File: src/rtl/game_pkg.sv
// Shared game definitions: shot FSM states, shot counter width and a saturating increment.
// Reused by the HUD and score blocks, so keep it free of block-specific parameters.
package game_pkg;
    localparam int SHOT_COUNT_W = 16;

    typedef enum logic [1:0] {
        S_IDLE,
        S_FIRE,
        S_COOLDOWN,
        S_RELEASE
    } shot_state_t;

    function automatic logic [SHOT_COUNT_W-1:0] sat_inc(input logic [SHOT_COUNT_W-1:0] v);
        return (&v) ? v : v + 1'b1;
    endfunction
endpackage

File: src/rtl/shot_controller_if.sv
// Fire-request bus between game control, the shot controller and the missile object.
// master drives the game-side inputs; slave is the shot controller itself.
interface shot_controller_if;
    logic                           startOfFrame;
    logic                           keyFire;
    logic                           missileActive;
    logic                           gameEnable;
    logic                           shotPress;
    logic                           ready;
    logic [game_pkg::SHOT_COUNT_W-1:0] shotCount;

    modport master (
        output startOfFrame, keyFire, missileActive, gameEnable,
        input  shotPress, ready, shotCount
    );

    modport slave (
        input  startOfFrame, keyFire, missileActive, gameEnable,
        output shotPress, ready, shotCount
    );
endinterface

File: src/rtl/key_debounce.sv
// Key conditioner: 2-FF synchroniser then stable-time debounce; keyDb follows after 2+DEBOUNCE_CYCLES clks.
// No backpressure: free-running level filter.
module key_debounce #(
    parameter int DEBOUNCE_CYCLES = 250000
) (
    input  logic clk,
    input  logic resetN,
    input  logic key,
    output logic keyDb
);
    localparam int CW = $clog2(DEBOUNCE_CYCLES + 1);
    localparam logic [CW-1:0] CNT_LAST = CW'(DEBOUNCE_CYCLES - 1);

    logic          sync1;
    logic          sync2;
    logic          db_q;
    logic [CW-1:0] cnt_q;

    always_ff @(posedge clk or negedge resetN) begin
        if (!resetN) begin
            sync1 <= 1'b0;
            sync2 <= 1'b0;
            db_q  <= 1'b0;
            cnt_q <= '0;
        end else begin
            sync1 <= key;
            sync2 <= sync1;
            // Any sample agreeing with the current level restarts the stability window.
            if (sync2 == db_q) begin
                cnt_q <= '0;
            end else if (cnt_q == CNT_LAST) begin
                db_q  <= sync2;
                cnt_q <= '0;
            end else begin
                cnt_q <= cnt_q + 1'b1;
            end
        end
    end

    assign keyDb = db_q;
endmodule

File: src/rtl/shot_controller.sv
// Fire-request stage: debounced key gated by missile-in-flight, frame cooldown and release-before-refire.
// shotPress is a registered one-cycle pulse; no backpressure beyond missileActive sampled in S_IDLE.
module shot_controller #(
    parameter int DEBOUNCE_CYCLES = 250000,
    parameter int COOLDOWN_FRAMES = 8,
    parameter int AUTO_FIRE       = 0
) (
    input logic              clk,
    input logic              resetN,
    shot_controller_if.slave bus
);
    import game_pkg::*;

    localparam int CDW = (COOLDOWN_FRAMES > 0) ? $clog2(COOLDOWN_FRAMES + 1) : 1;
    localparam logic [CDW-1:0] CD_LAST = CDW'(COOLDOWN_FRAMES);

    shot_state_t             state_q, state_d;
    logic [CDW-1:0]          cd_q, cd_d;
    logic [SHOT_COUNT_W-1:0] count_q, count_d;
    logic                    press_q;
    logic                    out_en_q;
    logic                    key_db;

    key_debounce #(
        .DEBOUNCE_CYCLES(DEBOUNCE_CYCLES)
    ) u_key_debounce (
        .clk   (clk),
        .resetN(resetN),
        .key   (bus.keyFire),
        .keyDb (key_db)
    );

    always_comb begin
        state_d = state_q;
        cd_d    = cd_q;
        case (state_q)
            S_IDLE: begin
                if (bus.gameEnable && key_db && !bus.missileActive) state_d = S_FIRE;
            end
            S_FIRE: begin
                cd_d    = '0;
                state_d = (COOLDOWN_FRAMES > 0) ? S_COOLDOWN : S_RELEASE;
            end
            S_COOLDOWN: begin
                if (bus.startOfFrame) begin
                    cd_d = cd_q + 1'b1;
                    if (cd_d == CD_LAST) state_d = S_RELEASE;
                end
            end
            S_RELEASE: begin
                if (AUTO_FIRE != 0 || !key_db) state_d = S_IDLE;
            end
            default: state_d = S_IDLE;
        endcase
        // Disabling gameplay aborts any shot sequence, including a pending cooldown.
        if (!bus.gameEnable) begin
            state_d = S_IDLE;
            cd_d    = '0;
        end
        count_d = (state_d == S_FIRE) ? sat_inc(count_q) : count_q;
    end

    always_ff @(posedge clk or negedge resetN) begin
        if (!resetN) begin
            state_q  <= S_IDLE;
            cd_q     <= '0;
            count_q  <= '0;
            press_q  <= 1'b0;
            out_en_q <= 1'b0;
        end else begin
            state_q  <= state_d;
            cd_q     <= cd_d;
            count_q  <= count_d;
            press_q  <= (state_d == S_FIRE);
            out_en_q <= 1'b1;
        end
    end

    // out_en_q keeps the HUD indicator low while reset is asserted, whatever the inputs do.
    assign bus.shotPress = press_q;
    assign bus.ready     = out_en_q && (state_q == S_IDLE) && bus.gameEnable && !bus.missileActive;
    assign bus.shotCount = count_q;
endmodule
File: src/flat_wrapper.sv
// flat-port wrapper written by rule: the top's interface ports become plain ports
module shot_controller_flat import game_pkg::*;
#(
    parameter int DEBOUNCE_CYCLES = 250000,
    parameter int COOLDOWN_FRAMES = 8,
    parameter int AUTO_FIRE       = 0
)
  (clk, resetN, bus_startOfFrame, bus_keyFire, bus_missileActive, bus_gameEnable, bus_shotPress, bus_ready, bus_shotCount);
  shot_controller_if bus_i ();
  input logic clk;
  input logic resetN;
  input wire logic [$bits(bus_i.startOfFrame)-1:0] bus_startOfFrame;
  input wire logic [$bits(bus_i.keyFire)-1:0] bus_keyFire;
  input wire logic [$bits(bus_i.missileActive)-1:0] bus_missileActive;
  input wire logic [$bits(bus_i.gameEnable)-1:0] bus_gameEnable;
  output wire logic [$bits(bus_i.shotPress)-1:0] bus_shotPress;
  output wire logic [$bits(bus_i.ready)-1:0] bus_ready;
  output wire logic [$bits(bus_i.shotCount)-1:0] bus_shotCount;
  assign bus_i.startOfFrame = bus_startOfFrame;
  assign bus_i.keyFire = bus_keyFire;
  assign bus_i.missileActive = bus_missileActive;
  assign bus_i.gameEnable = bus_gameEnable;
  assign bus_shotPress = bus_i.shotPress;
  assign bus_ready = bus_i.ready;
  assign bus_shotCount = bus_i.shotCount;
  shot_controller #(.DEBOUNCE_CYCLES(DEBOUNCE_CYCLES), .COOLDOWN_FRAMES(COOLDOWN_FRAMES), .AUTO_FIRE(AUTO_FIRE)) u_core (.clk(clk), .resetN(resetN), .bus(bus_i));
endmodule
File: config.mk
export PLATFORM = ihp-sg13g2
export DESIGN_NAME = shot_controller_flat
export DESIGN_NICKNAME = d
export VERILOG_FILES = /design/src/rtl/game_pkg.sv /design/src/rtl/shot_controller_if.sv /design/src/rtl/key_debounce.sv /design/src/rtl/shot_controller.sv /design/src/flat_wrapper.sv
export SDC_FILE = /design/constraint.sdc
export NUM_CORES = 1
export LEC_CHECK = 0
export ABC_CLOCK_PERIOD_IN_PS = 1500
export CAP_MARGIN = 15
export CORE_ASPECT_RATIO = 0.6
export CORE_UTILIZATION = 61
export DETAILED_ROUTE_END_ITERATION = 7
export DONT_BUFFER_PORTS = 1
export PLACE_DENSITY = 0.91
export SLEW_MARGIN = 20
export SYNTH_ARGS = -nofsm -noshare
export SYNTH_HDL_FRONTEND = slang
export SYNTH_SLANG_ARGS = --single-unit
File: constraint.sdc
create_clock -name clk -period 1.5 [get_ports clk]
set_input_delay 0.225 -clock clk [delete_from_list [all_inputs] [get_ports clk]]
set_output_delay 0.225 -clock clk [all_outputs]
set_load 0.1 [all_outputs]
File: ihp-sg13g2_excerpts/config.mk
# From ihp-sg13g2/config.mk (excerpt)
# The design's config.mk overrides what is set with ?=.
export DONT_USE_CELLS += \
sg13g2_lgcp_1 \
sg13g2_sighold \
sg13g2_slgcp_1 \
sg13g2_dfrbp_2
export MIN_ROUTING_LAYER    ?= Metal2
export MAX_ROUTING_LAYER    ?= Metal5
File: ihp-sg13g2_excerpts/tech.lef
# From ihp-sg13g2/lef/sg13g2_tech.lef (excerpt)
LAYER Metal1
  TYPE ROUTING ;
  DIRECTION HORIZONTAL ;
  PITCH 0.42 ;
  WIDTH 0.16 ;
END Metal1
LAYER Metal2
  TYPE ROUTING ;
  DIRECTION VERTICAL ;
  PITCH 0.48 ;
  WIDTH 0.20 ;
END Metal2
LAYER Metal3
  TYPE ROUTING ;
  DIRECTION HORIZONTAL ;
  PITCH 0.42 ;
  WIDTH 0.20 ;
END Metal3
LAYER Metal4
  TYPE ROUTING ;
  DIRECTION VERTICAL ;
  PITCH 0.48 ;
  WIDTH 0.20 ;
END Metal4
LAYER Metal5
  TYPE ROUTING ;
  DIRECTION HORIZONTAL ;
  PITCH 0.42 ;
  WIDTH 0.20 ;
END Metal5
# From ihp-sg13g2/lef/sg13g2_stdcell.lef (excerpt)
SITE CoreSite
  CLASS CORE ;
  SIZE 0.48 BY 3.78 ;
END CoreSite
File: ihp-sg13g2_excerpts/setRC.tcl
# From ihp-sg13g2/setRC.tcl (excerpt)
# kohm/um and pF/um, for estimates until the routed wires are extracted.
set_layer_rc -layer Metal2 -resistance 2.53519E-03 -capacitance 1.69121E-04
set_layer_rc -layer Metal3 -resistance 1.54329E-03 -capacitance 1.82832E-04
set_layer_rc -layer Metal4 -resistance 6.31424E-04 -capacitance 1.66454E-04
set_layer_rc -layer Metal5 -resistance 6.84051E-04 -capacitance 8.57431E-05
set_wire_rc -signal -resistance 2.07259E-03 -capacitance 1.73072E-04
set_wire_rc -clock -resistance 2.48603E-03 -capacitance 1.44812E-04
File: ihp-sg13g2_excerpts/cells.lib
/* Excerpt of the cell library that the flow read, with its values unchanged. It holds, for a
   selection of cell families, the type with the most instances after synthesis of the first run. It
   also covers part of the worst setup path after layout of the first run. Some of that path's arcs
   have their delay table, in full. The other tables are samples, cut to their first index points.
   Everything else is left out. */
/* ihp-sg13g2/lib/sg13g2_stdcell_typ_1p20V_25C.lib */
library (sg13g2_stdcell_typ_1p20V_25C) {
  delay_model : table_lookup;
  capacitive_load_unit (1,pf);
  leakage_power_unit : "1pW";
  time_unit : "1ns";
  voltage_unit : "1V";
  nom_temperature : 25;
  nom_voltage : 1.2;
  operating_conditions (sg13g2_stdcell_typ_1p20V_25C) {
    process : 1;
    temperature : 25;
    voltage : 1.2;
  }
  power_lut_template (POWER_7x7ds1) {
    variable_1 : input_transition_time;
    variable_2 : total_output_net_capacitance;
  }
  lu_table_template (TIMING_DELAY_7x7ds1) {
    variable_1 : input_net_transition;
    variable_2 : total_output_net_capacitance;
  }
  power_lut_template (passive_POWER_7x1ds1) {
    variable_1 : input_transition_time;
  }
  cell (sg13g2_buf_1) {
    area : 7.2576;
    pin (X) {
      direction : "output";
      function : "A";
      timing () {
        related_pin : "A";
        timing_sense : positive_unate;
        timing_type : combinational;
        cell_fall (TIMING_DELAY_7x7ds1) {
          index_1 ("0.0186, 0.0966, 0.174, 0.3294, 0.6408, 1.263, 2.5074");
          index_2 ("0.001, 0.0234, 0.039, 0.0648, 0.108, 0.18, 0.3");
          values ( \
            "0.0526983, 0.107891, 0.142774, 0.200168, 0.296146, 0.455843, 0.722237", \
            "0.0854813, 0.142136, 0.177085, 0.234525, 0.330515, 0.491617, 0.756459", \
            "0.105421, 0.163464, 0.198522, 0.256115, 0.352066, 0.511884, 0.778005", \
            "0.132725, 0.194589, 0.229552, 0.287209, 0.383192, 0.54323, 0.809102", \
            "0.16867, 0.237272, 0.27227, 0.32979, 0.425438, 0.585066, 0.851331", \
            "0.212305, 0.292907, 0.329177, 0.387075, 0.482603, 0.641712, 0.908017", \
            "0.262584, 0.362418, 0.402889, 0.463657, 0.559591, 0.719389, 0.985341" \
          );
        }
      }
    }
    pin (A) {
      direction : "input";
      capacitance : 0.00226339;
      rise_capacitance : 0.00229273;
      fall_capacitance : 0.00223405;
    }
  }
  cell (sg13g2_dfrbpq_1) {
    area : 48.9888;
    cell_leakage_power : 510.516;
    pin (Q) {
      direction : "output";
      function : "IQ";
      timing () {
        related_pin : "CLK";
        timing_sense : non_unate;
        timing_type : rising_edge;
        cell_fall (TIMING_DELAY_7x7ds1) {
          index_1 ("0.0186, 0.0966, 0.174, 0.3294, 0.6408, 1.263, 2.5074");
          index_2 ("0.001, 0.0234, 0.039, 0.0648, 0.108, 0.18, 0.3");
          values ( \
            "0.154285, 0.209118, 0.243731, 0.300859, 0.396453, 0.555453, 0.820278", \
            "0.191894, 0.246853, 0.281603, 0.338701, 0.434144, 0.593605, 0.857955", \
            "0.217177, 0.272107, 0.306819, 0.363899, 0.459339, 0.618299, 0.883161", \
            "0.253708, 0.308658, 0.343414, 0.400468, 0.495945, 0.654813, 0.919667", \
            "0.304544, 0.359502, 0.394272, 0.451322, 0.546755, 0.705678, 0.97054", \
            "0.373717, 0.428682, 0.463415, 0.520528, 0.615938, 0.774976, 1.03977", \
            "0.460282, 0.51517, 0.549932, 0.607023, 0.702482, 0.861511, 1.12629" \
          );
        }
      }
    }
    pin (CLK) {
      direction : "input";
      capacitance : 0.00276968;
      rise_capacitance : 0.00296935;
      fall_capacitance : 0.00253673;
      internal_power () {
        rise_power (passive_POWER_7x1ds1) {
          index_1 ("0.0186, 0.0966");
          values ( \
            "0.0110468, 0.0106605" \
          );
        }
      }
    }
    pin (D) {
      direction : "input";
      capacitance : 0.00141962;
      rise_capacitance : 0.00140953;
      fall_capacitance : 0.00142972;
    }
    pin (RESET_B) {
      direction : "input";
      capacitance : 0.00508666;
      rise_capacitance : 0.00509659;
      fall_capacitance : 0.00507838;
    }
    ff (IQ,IQN) {
      clear : "RESET_B'";
      clocked_on : "CLK";
      next_state : "D";
    }
  }
  cell (sg13g2_nand3_1) {
    area : 9.072;
    cell_leakage_power : 87.1848;
    pin (Y) {
      direction : "output";
      function : "!(A*B*C)";
    }
    pin (A) {
      direction : "input";
      capacitance : 0.00287977;
      rise_capacitance : 0.00291574;
      fall_capacitance : 0.0028438;
    }
    pin (B) {
      direction : "input";
      capacitance : 0.00300949;
      rise_capacitance : 0.00311491;
      fall_capacitance : 0.00290407;
    }
    pin (C) {
      direction : "input";
      capacitance : 0.00297917;
      rise_capacitance : 0.00310025;
      fall_capacitance : 0.00285809;
    }
  }
  cell (sg13g2_nor2_1) {
    area : 7.2576;
    cell_leakage_power : 82.9235;
    pin (Y) {
      direction : "output";
      function : "!(A+B)";
    }
    pin (A) {
      direction : "input";
      capacitance : 0.00304068;
      rise_capacitance : 0.00301218;
      fall_capacitance : 0.00306918;
    }
    pin (B) {
      direction : "input";
      capacitance : 0.00291906;
      rise_capacitance : 0.00299277;
      fall_capacitance : 0.00284534;
    }
  }
  cell (sg13g2_o21ai_1) {
    area : 9.072;
    cell_leakage_power : 126.64;
    pin (Y) {
      direction : "output";
      function : "!((A1+A2)*B1)";
    }
    pin (A1) {
      direction : "input";
      capacitance : 0.00337155;
      rise_capacitance : 0.00346418;
      fall_capacitance : 0.00327892;
    }
    pin (A2) {
      direction : "input";
      capacitance : 0.0033406;
      rise_capacitance : 0.00352754;
      fall_capacitance : 0.00315366;
    }
    pin (B1) {
      direction : "input";
      capacitance : 0.00320963;
      rise_capacitance : 0.00329962;
      fall_capacitance : 0.00311964;
    }
  }
  cell (sg13g2_xor2_1) {
    area : 14.5152;
    cell_leakage_power : 184.817;
    pin (X) {
      direction : "output";
      function : "(A^B)";
      internal_power () {
        related_pin : "B";
        rise_power (POWER_7x7ds1) {
          index_1 ("0.0186, 0.0966");
          index_2 ("0.001, 0.0234, 0.039");
          values ( \
            "0.00742155, 0.00698425, 0.00675817", \
            "0.00669373, 0.00663575, 0.00648968" \
          );
        }
      }
    }
    pin (A) {
      direction : "input";
      capacitance : 0.00574527;
      rise_capacitance : 0.00581365;
      fall_capacitance : 0.00567688;
    }
    pin (B) {
      direction : "input";
      capacitance : 0.00513561;
      rise_capacitance : 0.00521677;
      fall_capacitance : 0.00505445;
    }
  }
}
# The excerpt's cells in the synthesized netlist of the first run
# synth_cell_usage
cell_type,n,area_um2
dfrbpq_1,45,2204.5
nor2_1,17,123.4
nand3_1,16,145.2
o21ai_1,12,108.9
xor2_1,11,159.7
buf_1,2,14.5
types not in the excerpt (25),122,1342.5
total,225,4098.6

# Worst setup path after layout of the first run, arc by arc
# Extracted parasitics: loads include the wires, and delays are computed at the effective capacitance, not at the whole load.
# layout_path_start
path_type,register to register
launch_clk_at_ns,0.2288
# layout_arcs
cell_type,arc,edges,input_wire_delay_ns,input_transition_ns,load_cap_pF,arc_delay_ns,t_out_ns
dfrbpq_1,CLK->Q,rise->fall,0.0000,0.0462,0.0252,0.2263,0.4550
nor2_1,B->Y,fall->rise,0.0002,0.0830,0.0153,0.1453,0.6005
nand3_1,B->Y,rise->fall,0.0002,0.1461,0.0026,0.1008,0.7015
buf_1,A->X,fall->fall,0.0000,0.0653,0.0501,0.1876,0.8891
nor4_1,A->Y,fall->rise,0.0008,0.1594,0.0114,0.2805,1.1704
xor2_1,B->X,rise->rise,0.0002,0.2461,0.0054,0.1678,1.3384
# layout_path_end
arrival_time_ns,1.3385
t_required_ns,1.5867
path_slack_ns,0.2482

==> results.md, run 1 <==
* Crit path buf inv count at 1
* Min setup slack post-route at 0.248 ns
* Hold_ws at 0.0821 ns
* Hpwl dp at 4890 um
* Chip height at 98.5 um
* Worst setup EP type: flip-flop
* # DRC at 0
* Worst vdd ir at 4.74 mV
* CTS root buf: buf_4
* GRT busiest layer: Metal2
* Metal3 GRT Util at 12.8%
* Final-stage net count at 262
* Leak Pwr at 0.144 uW
* First-pass GRT wire length at 10900 um
* N_diodes at 0
* Crit path time final at 1.25 ns
* Synth top cells by count: dfrbpq_1, nor2_1, nand3_1
* Via Count at 1741
* Core Box Area at 0.00636 mm2
* Number of max-fanout violations in the final report at 0
* H-tree levels at 3
* Vias in the first global route at 1842
* Post-CTS resize count at 0
* Final Cycle Share at 83.4%
* Run status: finished, final reports clean
* Vias per std cell at 6.77
* Critical-path cell list: nor2_1, nand3_1, buf_1, nor4_1, xor2_1
* Area share of the largest cell type after synthesis at 53.8%
* Initial antenna violation count at 0
* Die X at 141 um
* Cell taking the most area after synthesis: dfrbpq_1
* Area delta synth->final at 7.26%
* Synth warn at 1
* Synth Flop Type: dfrbpq_1
* Die area at 0.0139 mm2
* Clock Skew at 0.00704 ns
* Initial DRC Count at 65
* Clock transition at path regs at 0.05 ns
* Final ANT Viol Nets at 0
* CTS tree: built
* Slew @ Worst Pin at 0.527 ns
* Worst Path Required at 1.59 ns
* GR Util Metal4 at 0%
* Post-synthesis area per instance at 18.2 um2
* Largest net degree at the start of global routing at 46
* Detailed Routing Iterations Pass 1 at 4
* CTS Hold Bufs at 0
* Worst skew pair latency at 0.23 ns
* Syn Nets at 231
* Max-slew violations at 0
* CP arrival at 1.34 ns
* Initial Util at 64.5%
* # IOs at 24
* Final Util at 69.1%
* Leading cell types by total area after synthesis: dfrbpq_1, xor2_1, nand3_1
* Crit-path slowest cell: nor4_1
* Max frequency at 799 MHz
* Total grt overflow at 0
* Startpoint Class: flip-flop
* Synth Cell Area at 0.00410 mm2
* CP Class: reg -> reg
* Final number of hold-violating endpoints at 0
* R2R cell count at 5
* Post-Synthesis Cells at 225
* Pwr Total at 2130 uW
* Maxcap violations at 0
* Setup tns final at 0 ns
* CP max FO at 8
* Total CTS buffers at 9
* Pre-CTS setup slack at 0.261 ns
* Sequential share of the synthesized area at 53.8%
* Worst hold path type: in -> reg
* Endpoints failing setup at 0
* Most common cell in the netlist: dfrbpq_1
* Setup bufs post-CTS at 0
* Unique cell type count in the Yosys netlist at 31
* Rel. slew slack at 79.0%
* Num rows at 16
* WHS Path Cells at 1
* RSZ-0062 raised after global routing: no
* I/O Buffers at 0
* Tapcells inserted at 0
* CP delay by family, top: simple AND/OR/NAND/NOR gates
* Power Dens Cells at 485 mW/mm2
* GR Util Metal2 at 15.8%
* Synth Register Bits at 45
* Slowest stage delay, CP at 0.28 ns
* Placer Congestion at 0.472
* Sink Count at 45
* DR WL/cell at 25.6 um
* Clock Path Buffers at 2
* Gr usage total at 7.06%
* Routed wire length at 6580 um
* Layout cell share with drive strength beyond 1 at 6.23%
* Total stage count of the critical path at 5
[registers in the layout (all words and copies together) (netlist names)]
register and flops:
u_core.bus.shotCount 16, u_core.bus.shotPress 1, u_core.cd_q 4, u_core.out_en_q 1, u_core.state_q 2, u_core.u_key_debounce.cnt_q 18, u_core.u_key_debounce.keyDb 1, u_core.u_key_debounce.sync1 1
u_core.u_key_debounce.sync2 1
[layout by cell type (no fill, tap or decap), types with 7 or more instances in the layout]
cell / instances
xnor2_1: 10
inv_1: 13
xor2_1: 11
nor3_1: 7
o21ai_1: 12
nand3_1: 16
nand4_1: 13
buf_1: 23
buf_4: 9
and2_1: 9
dfrbpq_1: 45
nand2_1: 14
a21oi_1: 9
nor2_1: 17
[metal layers]
layer   vias up  wire length (um)
Metal1      912                 -
Metal2      797              3190
Metal3       32              3280
Metal4        0               104
Metal5        -                 0
[final timing paths]
kind                                              from                              to  slack (ns)
hold reg to reg            u_core.u_key_debounce.sync1     u_core.u_key_debounce.sync2        0.19
min in group asynchronous                       resetN  u_core.u_key_debounce.cnt_q[9]        0.09
setup / recovery                     u_core.state_q[0]        u_core.bus.shotCount[11]        0.25
hold / removal                          bus_gameEnable                  u_core.cd_q[2]        0.08
setup reg to reg                     u_core.state_q[0]        u_core.bus.shotCount[11]        0.25
max in group asynchronous                       resetN        u_core.bus.shotCount[14]        1.37
[power breakdown]
| group | internal (uW) | switching (uW) |
|---|---|---|
| Clock | 226 | 257 |
| Combinational | 8.35 | 13.1 |
| Sequential | 1620 | 6.47 |
[stage by stage]
step                cell area (um2)  cells
floorplan                      4100    225
global placement               4230    244
detailed placement             4230    244
CTS                            4380    256
global route                   4400    257
finish                         4400    257
[kinds of logic (layout without fill, tap and decap cells)]
family                    Yosys count  in the layout  share of synthesized area, %
muxes                               4              4                          1.77
AOI/OAI and AO/OA                  33             33                          8.41
and+or+nand+nor                   105            105                          25.8
other                               1              1                         0.177
buffers and inverters              16             48                          2.61
xor gates and xnor gates           21             21                          7.44
DFF                                45             45                          53.8
[final cells by class]
type / instances / area, um2
clock buffer: 9 / 131
clock inverter: 3 / 16.3
fill: 284 / 1960
inverter: 11 / 65.3
multi-input combinational: 163 / 1780
sequential: 45 / 2200
tie: 1 / 7.26
timing repair buffer: 25 / 192
(Power assumes the default switching activity.)
==> run 2, diff against run 1 <==
--- a/config.mk
+++ b/config.mk
@@ -5,7 +5,8 @@
 export SDC_FILE = /design/constraint.sdc
 export NUM_CORES = 1
 export LEC_CHECK = 0
-export ABC_CLOCK_PERIOD_IN_PS = 1500
+export ABC_AREA = 1
+export ABC_CLOCK_PERIOD_IN_PS = 1300
 export CAP_MARGIN = 15
 export CORE_ASPECT_RATIO = 0.6
 export CORE_UTILIZATION = 61
==> constraint.sdc (replaced) <==
create_clock -name clk -period 1.3 [get_ports clk]
set_input_delay 0.195 -clock clk [delete_from_list [all_inputs] [get_ports clk]]
set_output_delay 0.195 -clock clk [all_outputs]
set_load 0.1 [all_outputs]
==> results.md, run 2 <==
* Run status: finished with violations
* Violations in the final reports: setup timing
* Unique cell type count in the Yosys netlist at 22
* Synth Flop Type: dfrbpq_1
* Commonest non-fill, non-tap cell in the layout: buf_1
* Synth top cells by count: dfrbpq_1, nor2_1, nand2_1
* Largest reg by FF count: u_core.u_key_debounce.cnt_q
* Layout cell share with drive strength beyond 1 at 16.9%
* Synth Register Bits at 45
* Final ANT Viol Nets at 0
* I/O Buffers at 0
* Num rows at 16
* Placer Congestion at 0.472
* Hpwl dp at 4850 um
* Worst Path Required at 1.39 ns
* Crit path buf inv count at 1
* Vias per std cell at 5.88
* Most frequent CP cell: nand2_2
* Maxcap violations at 0
* Worst setup EP type: flip-flop
* Rel. slew slack at 80.4%
* Routed wire length at 7600 um
* CP Class: reg -> reg
* Sink Count at 45
* Detailed Routing Iterations Pass 1 at 4
* Crit path time final at 1.67 ns
* Reg2reg end: u_core.bus.shotCount[0]
* Tapcells inserted at 0
* CTS root buf: buf_4
* DR WL/cell at 22.5 um
* Vias in the first global route at 1933
* Gr usage total at 8.25%
* Initial antenna violation count at 0
* Syn Nets at 253
* Final number of hold-violating endpoints at 0
* Die X at 139 um
* Most frequent cells in the layout: buf_1, dfrbpq_1, nor2_1
* Total CTS buffers at 9
* # DRC at 0
* Sequential share of the synthesized area at 56.0%
* Worst skew pair latency at 0.23 ns
* Power Dens Cells at 526 mW/mm2
* Die area at 0.0135 mm2
* Cell taking the most area after synthesis: dfrbpq_1
* Synth Cell Area at 0.00394 mm2
* Max frequency at 598 MHz
* Clock transition at path regs at 0.04 ns
* Pre-CTS setup slack at -0.244 ns
* Chip height at 97.2 um
* R2R cell count at 14
* Synth warn at 1
* Area share of the largest cell type after synthesis at 56.0%
* Initial Util at 63.1%
* CTS tree: built
* Via Count at 1988
* Final Cycle Share at 129%
* Critical-path cell list: nand2_2, nor2b_2, nand2_2, nor2b_2, nand2_2, nor2b_2, nand2_2, nor2b_2, nand3_1, nor3_2, nand3_1, nand2_2, buf_8, xnor2_1
* Max-slew violations at 0
* Fill cells at 234
* Setup tns final at -5.76 ns
* Most common cell in the netlist: dfrbpq_1
* Area delta synth->final at 22.1%
* First-pass GRT wire length at 12100 um
* Leak Pwr at 0.123 uW
* Worst hold path type: in -> async
* R2R Setup Slk at -0.37 ns
* Crit-path slowest cell: dfrbpq_2
* Worst vdd ir at 4.76 mV
* H-tree levels at 3
* Core Box Area at 0.00624 mm2
* Worst reg2reg path startpoint: u_core.bus.shotCount[0]
* Slew @ Worst Pin at 0.492 ns
* CP delay by family, top: simple AND/OR/NAND/NOR gates
* Min setup slack post-route at -0.372 ns
* CP max FO at 8
* Clock Path Buffers at 2
* Largest net degree at the start of global routing at 46
* Post-synthesis area per instance at 15.9 um2
* Number of max-fanout violations in the final report at 0
* Number of flip-flops in the largest register at 18
* N_diodes at 0
* Leading cell types by total area after synthesis: dfrbpq_1, nor2_1, nand2_1
* Startpoint Class: flip-flop
* Post-Synthesis Cells at 247
* Total grt overflow at 0
* Final-stage net count at 339
* Clock Skew at 0.00882 ns
* Initial DRC Count at 135
* Slowest stage delay, CP at 0.19 ns
* Endpoints failing setup at 22
* RSZ-0062 raised after global routing: yes
* # IOs at 24
* CP arrival at 1.76 ns
-- run 2: cell count changes in the layout (fill, tap and decap cells not counted), moves of 8 or more --
cell / change
nand2_1: +15
buf_1: +48
nand4_1: -8
nor2_1: +19
o21ai_1: -8
nor3_1: +8
and2_1: -9
inv_1: +19
nand2_2: +13
-- run 2: stage by stage --
stage               cell area (um2)  hold slack (ns)  total power, uW  util [%]  std cells
finish                         4810           0.0612             2530      77.0        338
floorplan                      3970            0.184             1930         -        247
global placement               4280            0.186             1940      68.6        289
CTS                            4740           0.0639             2530      75.9        335
global route                   4810           0.0440             2590      77.0        338
detailed placement             4280            0.186             1940      68.6        289
-- run 2: per-layer routing --
| metal | track usage [%] | wire [um] | vias up |
|---|---|---|---|
| Metal5 | 0 | 23 | - |
| Metal4 | 0.216 | 475 | 2 |
| Metal3 | 11.7 | 3120 | 84 |
| Metal2 | 22.7 | 3980 | 902 |
| Metal1 | - | - | 1000 |
-- run 2: how the worst max path moves through the flow --
stage | startpoint | endpoint | slack [ns] | depth (start not counted)
after CTS | u_core.bus.shotCount[2] | u_core.bus.shotCount[2] | -0.19 | 14
final | u_core.bus.shotCount[0] | u_core.bus.shotCount[0] | -0.37 | 14
after global placement | u_core.bus.shotCount[1] | u_core.bus.shotCount[3] | -0.07 | 15
after global routing | u_core.bus.shotCount[1] | u_core.bus.shotCount[0] | -0.48 | 14
after floorplan | u_core.bus.shotCount[1] | u_core.bus.shotCount[0] | -0.54 | 14
after detailed placement | u_core.bus.shotCount[1] | u_core.bus.shotCount[5] | -0.24 | 15
-- run 2: cells by family after synthesis --
kind of cell           synth area share (%)
AO/OA/AOI/OAI                          2.53
XOR/XNOR                               5.16
buffers and inverters                  5.48
flip-flops                             56.0
multiplexers                          0.461
other                                 0.184
AND/OR/NAND/NOR                        30.2
-- run 2: timing repair --
item                                   4_1_cts  5_1_grt
setup endpoints to repair                   20       26
endpoints found under the hold margin        1        0
hold buffers                                 1        0
setup buffers                               31        8
pin swaps                                    3        8
resized for setup                           15        9
-- run 2: area by class of cell --
cell class / instances / area (um2) / area share, %
clock buffers: 13 / 160 / 3.32
clock inverters: 3 / 16.3 / 0.340
inverters: 31 / 172 / 3.58
multi-input cells: 166 / 1590 / 33.0
flip-flops and latches: 45 / 2220 / 46.1
tie cells: 1 / 7.26 / 0.151
repair buffers: 79 / 651 / 13.5
-- run 2: power by group --
group,internal [uW],switching [uW],total [uW]
sequential,1880,6.26,1880
clock,296,311,606
combinational,13.1,24.3,37.5
==> run 3, diff against run 2 <==
--- a/config.mk
+++ b/config.mk
@@ -13,6 +13,8 @@
 export DETAILED_ROUTE_END_ITERATION = 7
 export DONT_BUFFER_PORTS = 1
 export PLACE_DENSITY = 0.91
+export RECOVER_POWER = 100
+export SKIP_LAST_GASP = 1
 export SLEW_MARGIN = 20
 export SYNTH_ARGS = -nofsm -noshare
 export SYNTH_HDL_FRONTEND = slang
==> results.md, run 3 (same netlist as run 2, synthesis figures left out) <==
* Final ANT Viol Nets at 0
* Power Dens Cells at 523 mW/mm2
* Clock transition at path regs at 0.05 ns
* Max frequency at 585 MHz
* Tapcells inserted at 0
* Worst vdd ir at 5.11 mV
* Non-Filler Instances at 339
* CP arrival at 1.82 ns
* Leak Pwr at 0.120 uW
* Detailed Routing Iterations Pass 1 at 4
* Violations in the final reports: setup timing
* Max-slew violations at 0
* Slew @ Worst Pin at 0.488 ns
* CP max FO at 8
* Worst Path Required at 1.41 ns
* H-tree levels at 3
* Area delta synth->final at 22.9%
* Sink Count at 45
* Hpwl dp at 4850 um
* # IOs at 24
* Routed wire length at 8090 um
* Clock share of power at 24.0%
* Placed insts at 289
* Commonest non-fill, non-tap cell in the layout: buf_1
* Most frequent cells in the layout: buf_1, dfrbpq_1, nor2_1
* Total CTS buffers at 9
* Num rows at 16
* Layout cell share with drive strength beyond 1 at 17.4%
* Min setup slack post-route at -0.410 ns
* Initial antenna violation count at 0
* CP Class: reg -> reg
* Fill cells at 245
* CP delay by family, top: simple AND/OR/NAND/NOR gates
* Number of max-fanout violations in the final report at 0
* Die area at 0.0135 mm2
* Comb power frac at 1.5%
* Initial Util at 63.1%
* Clock Skew at 0.00757 ns
* Clock Path Buffers at 2
* N_diodes at 0
* Final-stage net count at 340
* Most frequent CP cell: nand2_2
* Final Cycle Share at 132%
* Maxcap violations at 0
* Number of flip-flops in the largest register at 18
* Part of the power in registers at 74.5%
* Endpoints failing setup at 24
* Placer Congestion at 0.472
* Critical-path cell list: nand2_2, nor2b_2, nand2_2, nor2b_2, nand2_2, nor2b_2, nand2_2, nor2b_2, nand3_1, nor3_2, nand3_1, nand2_2, buf_8, nand2_1, nand2_1
* Startpoint Class: flip-flop
* Final Util at 77.6%
* Initial DRC Count at 207
* Die X at 139 um
* Slowest stage delay, CP at 0.20 ns
* Wire length on Metal4 at 766 um
* Pre-CTS setup slack at -0.244 ns
* Crit path time final at 1.71 ns
* First-pass GRT wire length at 12300 um
* Crit path buf inv count at 1
* Largest reg by FF count: u_core.u_key_debounce.cnt_q
* Switching Power at 343 uW
* Crit-path slowest cell: dfrbpq_2
* Largest net degree at the start of global routing at 46
* Run status: finished with violations
* Chip height at 97.2 um
* R2R cell count at 15
* Vias per std cell at 6.09
* Worst hold path type: in -> async
* Rel. slew slack at 80.5%
* Vias in the first global route at 1904
* Metal3 wire length at 3160 um
* Switching part of the total at 13.6%
* RSZ-0062 raised after global routing: yes
* Pwr Total at 2530 uW
* Worst skew pair latency at 0.23 ns
* Gr usage total at 8.41%
* Via Count at 2066
* CTS tree: built
* # DRC at 0
* Core Box Area at 0.00624 mm2
* Total stage count of the critical path at 15
* DR WL/cell at 23.9 um
* Final number of hold-violating endpoints at 0
* Total grt overflow at 0
* Worst setup EP type: flip-flop
* CTS root buf: buf_4
* Power Internal at 2190 uW
* I/O Buffers at 0
* DRT Metal2 WL at 4100 um
[run 3: worst reg2reg max path, delay by kind of cell (launching register included)]
family | cells | stage delay, ns
and+or+nand+nor | 14 | 1.29
DFF | 1 | 0.20
buffers and inverters | 1 | 0.11
[run 3: through the flow]
| step | hold slack [ns] | area (um2) | TNS [ns] |
|---|---|---|---|
| after floorplan | 0.184 | 3970 | -8.17 |
| after global routing | 0.0458 | 4840 | -9.63 |
| after detailed placement | 0.186 | 4280 | -3.71 |
| after global placement | 0.186 | 4280 | -0.965 |
| after CTS | 0.0639 | 4720 | -3.37 |
| final | 0.0652 | 4840 | -7.30 |
[run 3: routing by layer]
metal	vias to the layer above	track usage, %	share of wire [%]
Metal1	1000	-	-
Metal2	930	23.5	51
Metal3	130	11.5	39
Metal4	6	0.503	9.5
Metal5	-	0	0.73
[run 3: timing repair]
action,in CTS,in global routing
endpoints found under the hold margin,1,0
gates resized for setup,8,21
setup buffers,31,14
pin swaps,3,14
setup endpoints to repair,20,26
hold buffers,1,0
[run 3: path summary, 6_finish.rpt]
kind / startpoint / endpoint / slack (ns)
min reg2reg: u_core.u_key_debounce.sync1 / u_core.u_key_debounce.sync2 / 0.20
max reg2reg: u_core.bus.shotCount[0] / u_core.bus.shotCount[6] / -0.41
max: u_core.bus.shotCount[0] / u_core.bus.shotCount[6] / -0.41
max in group asynchronous: resetN / u_core.cd_q[1] / 1.19
min: resetN / u_core.bus.shotCount[2] / 0.07
min in group clk: bus_gameEnable / u_core.state_q[0] / 0.09
[run 3: power by group through the flow]
stage	clock, uW	combinational, uW	sequential [uW]
finish	608	36.7	1890
global route	678	41.6	1880
CTS	612	34.4	1880
detailed placement	0	32.3	1910
global placement	0	30.2	1910
floorplan	0	22.8	1910
[run 3: layout make-up]
class	instances	area [um2]	share of cell area, %
Sequential cell	45	2210	45.7
Multi-Input combinational cell	166	1590	32.9
Timing Repair Buffer	80	677	14.0
Inverter	31	172	3.56
Clock buffer	13	160	3.30
Clock inverter	3	16.3	0.337
Tie cell	1	7.26	0.150
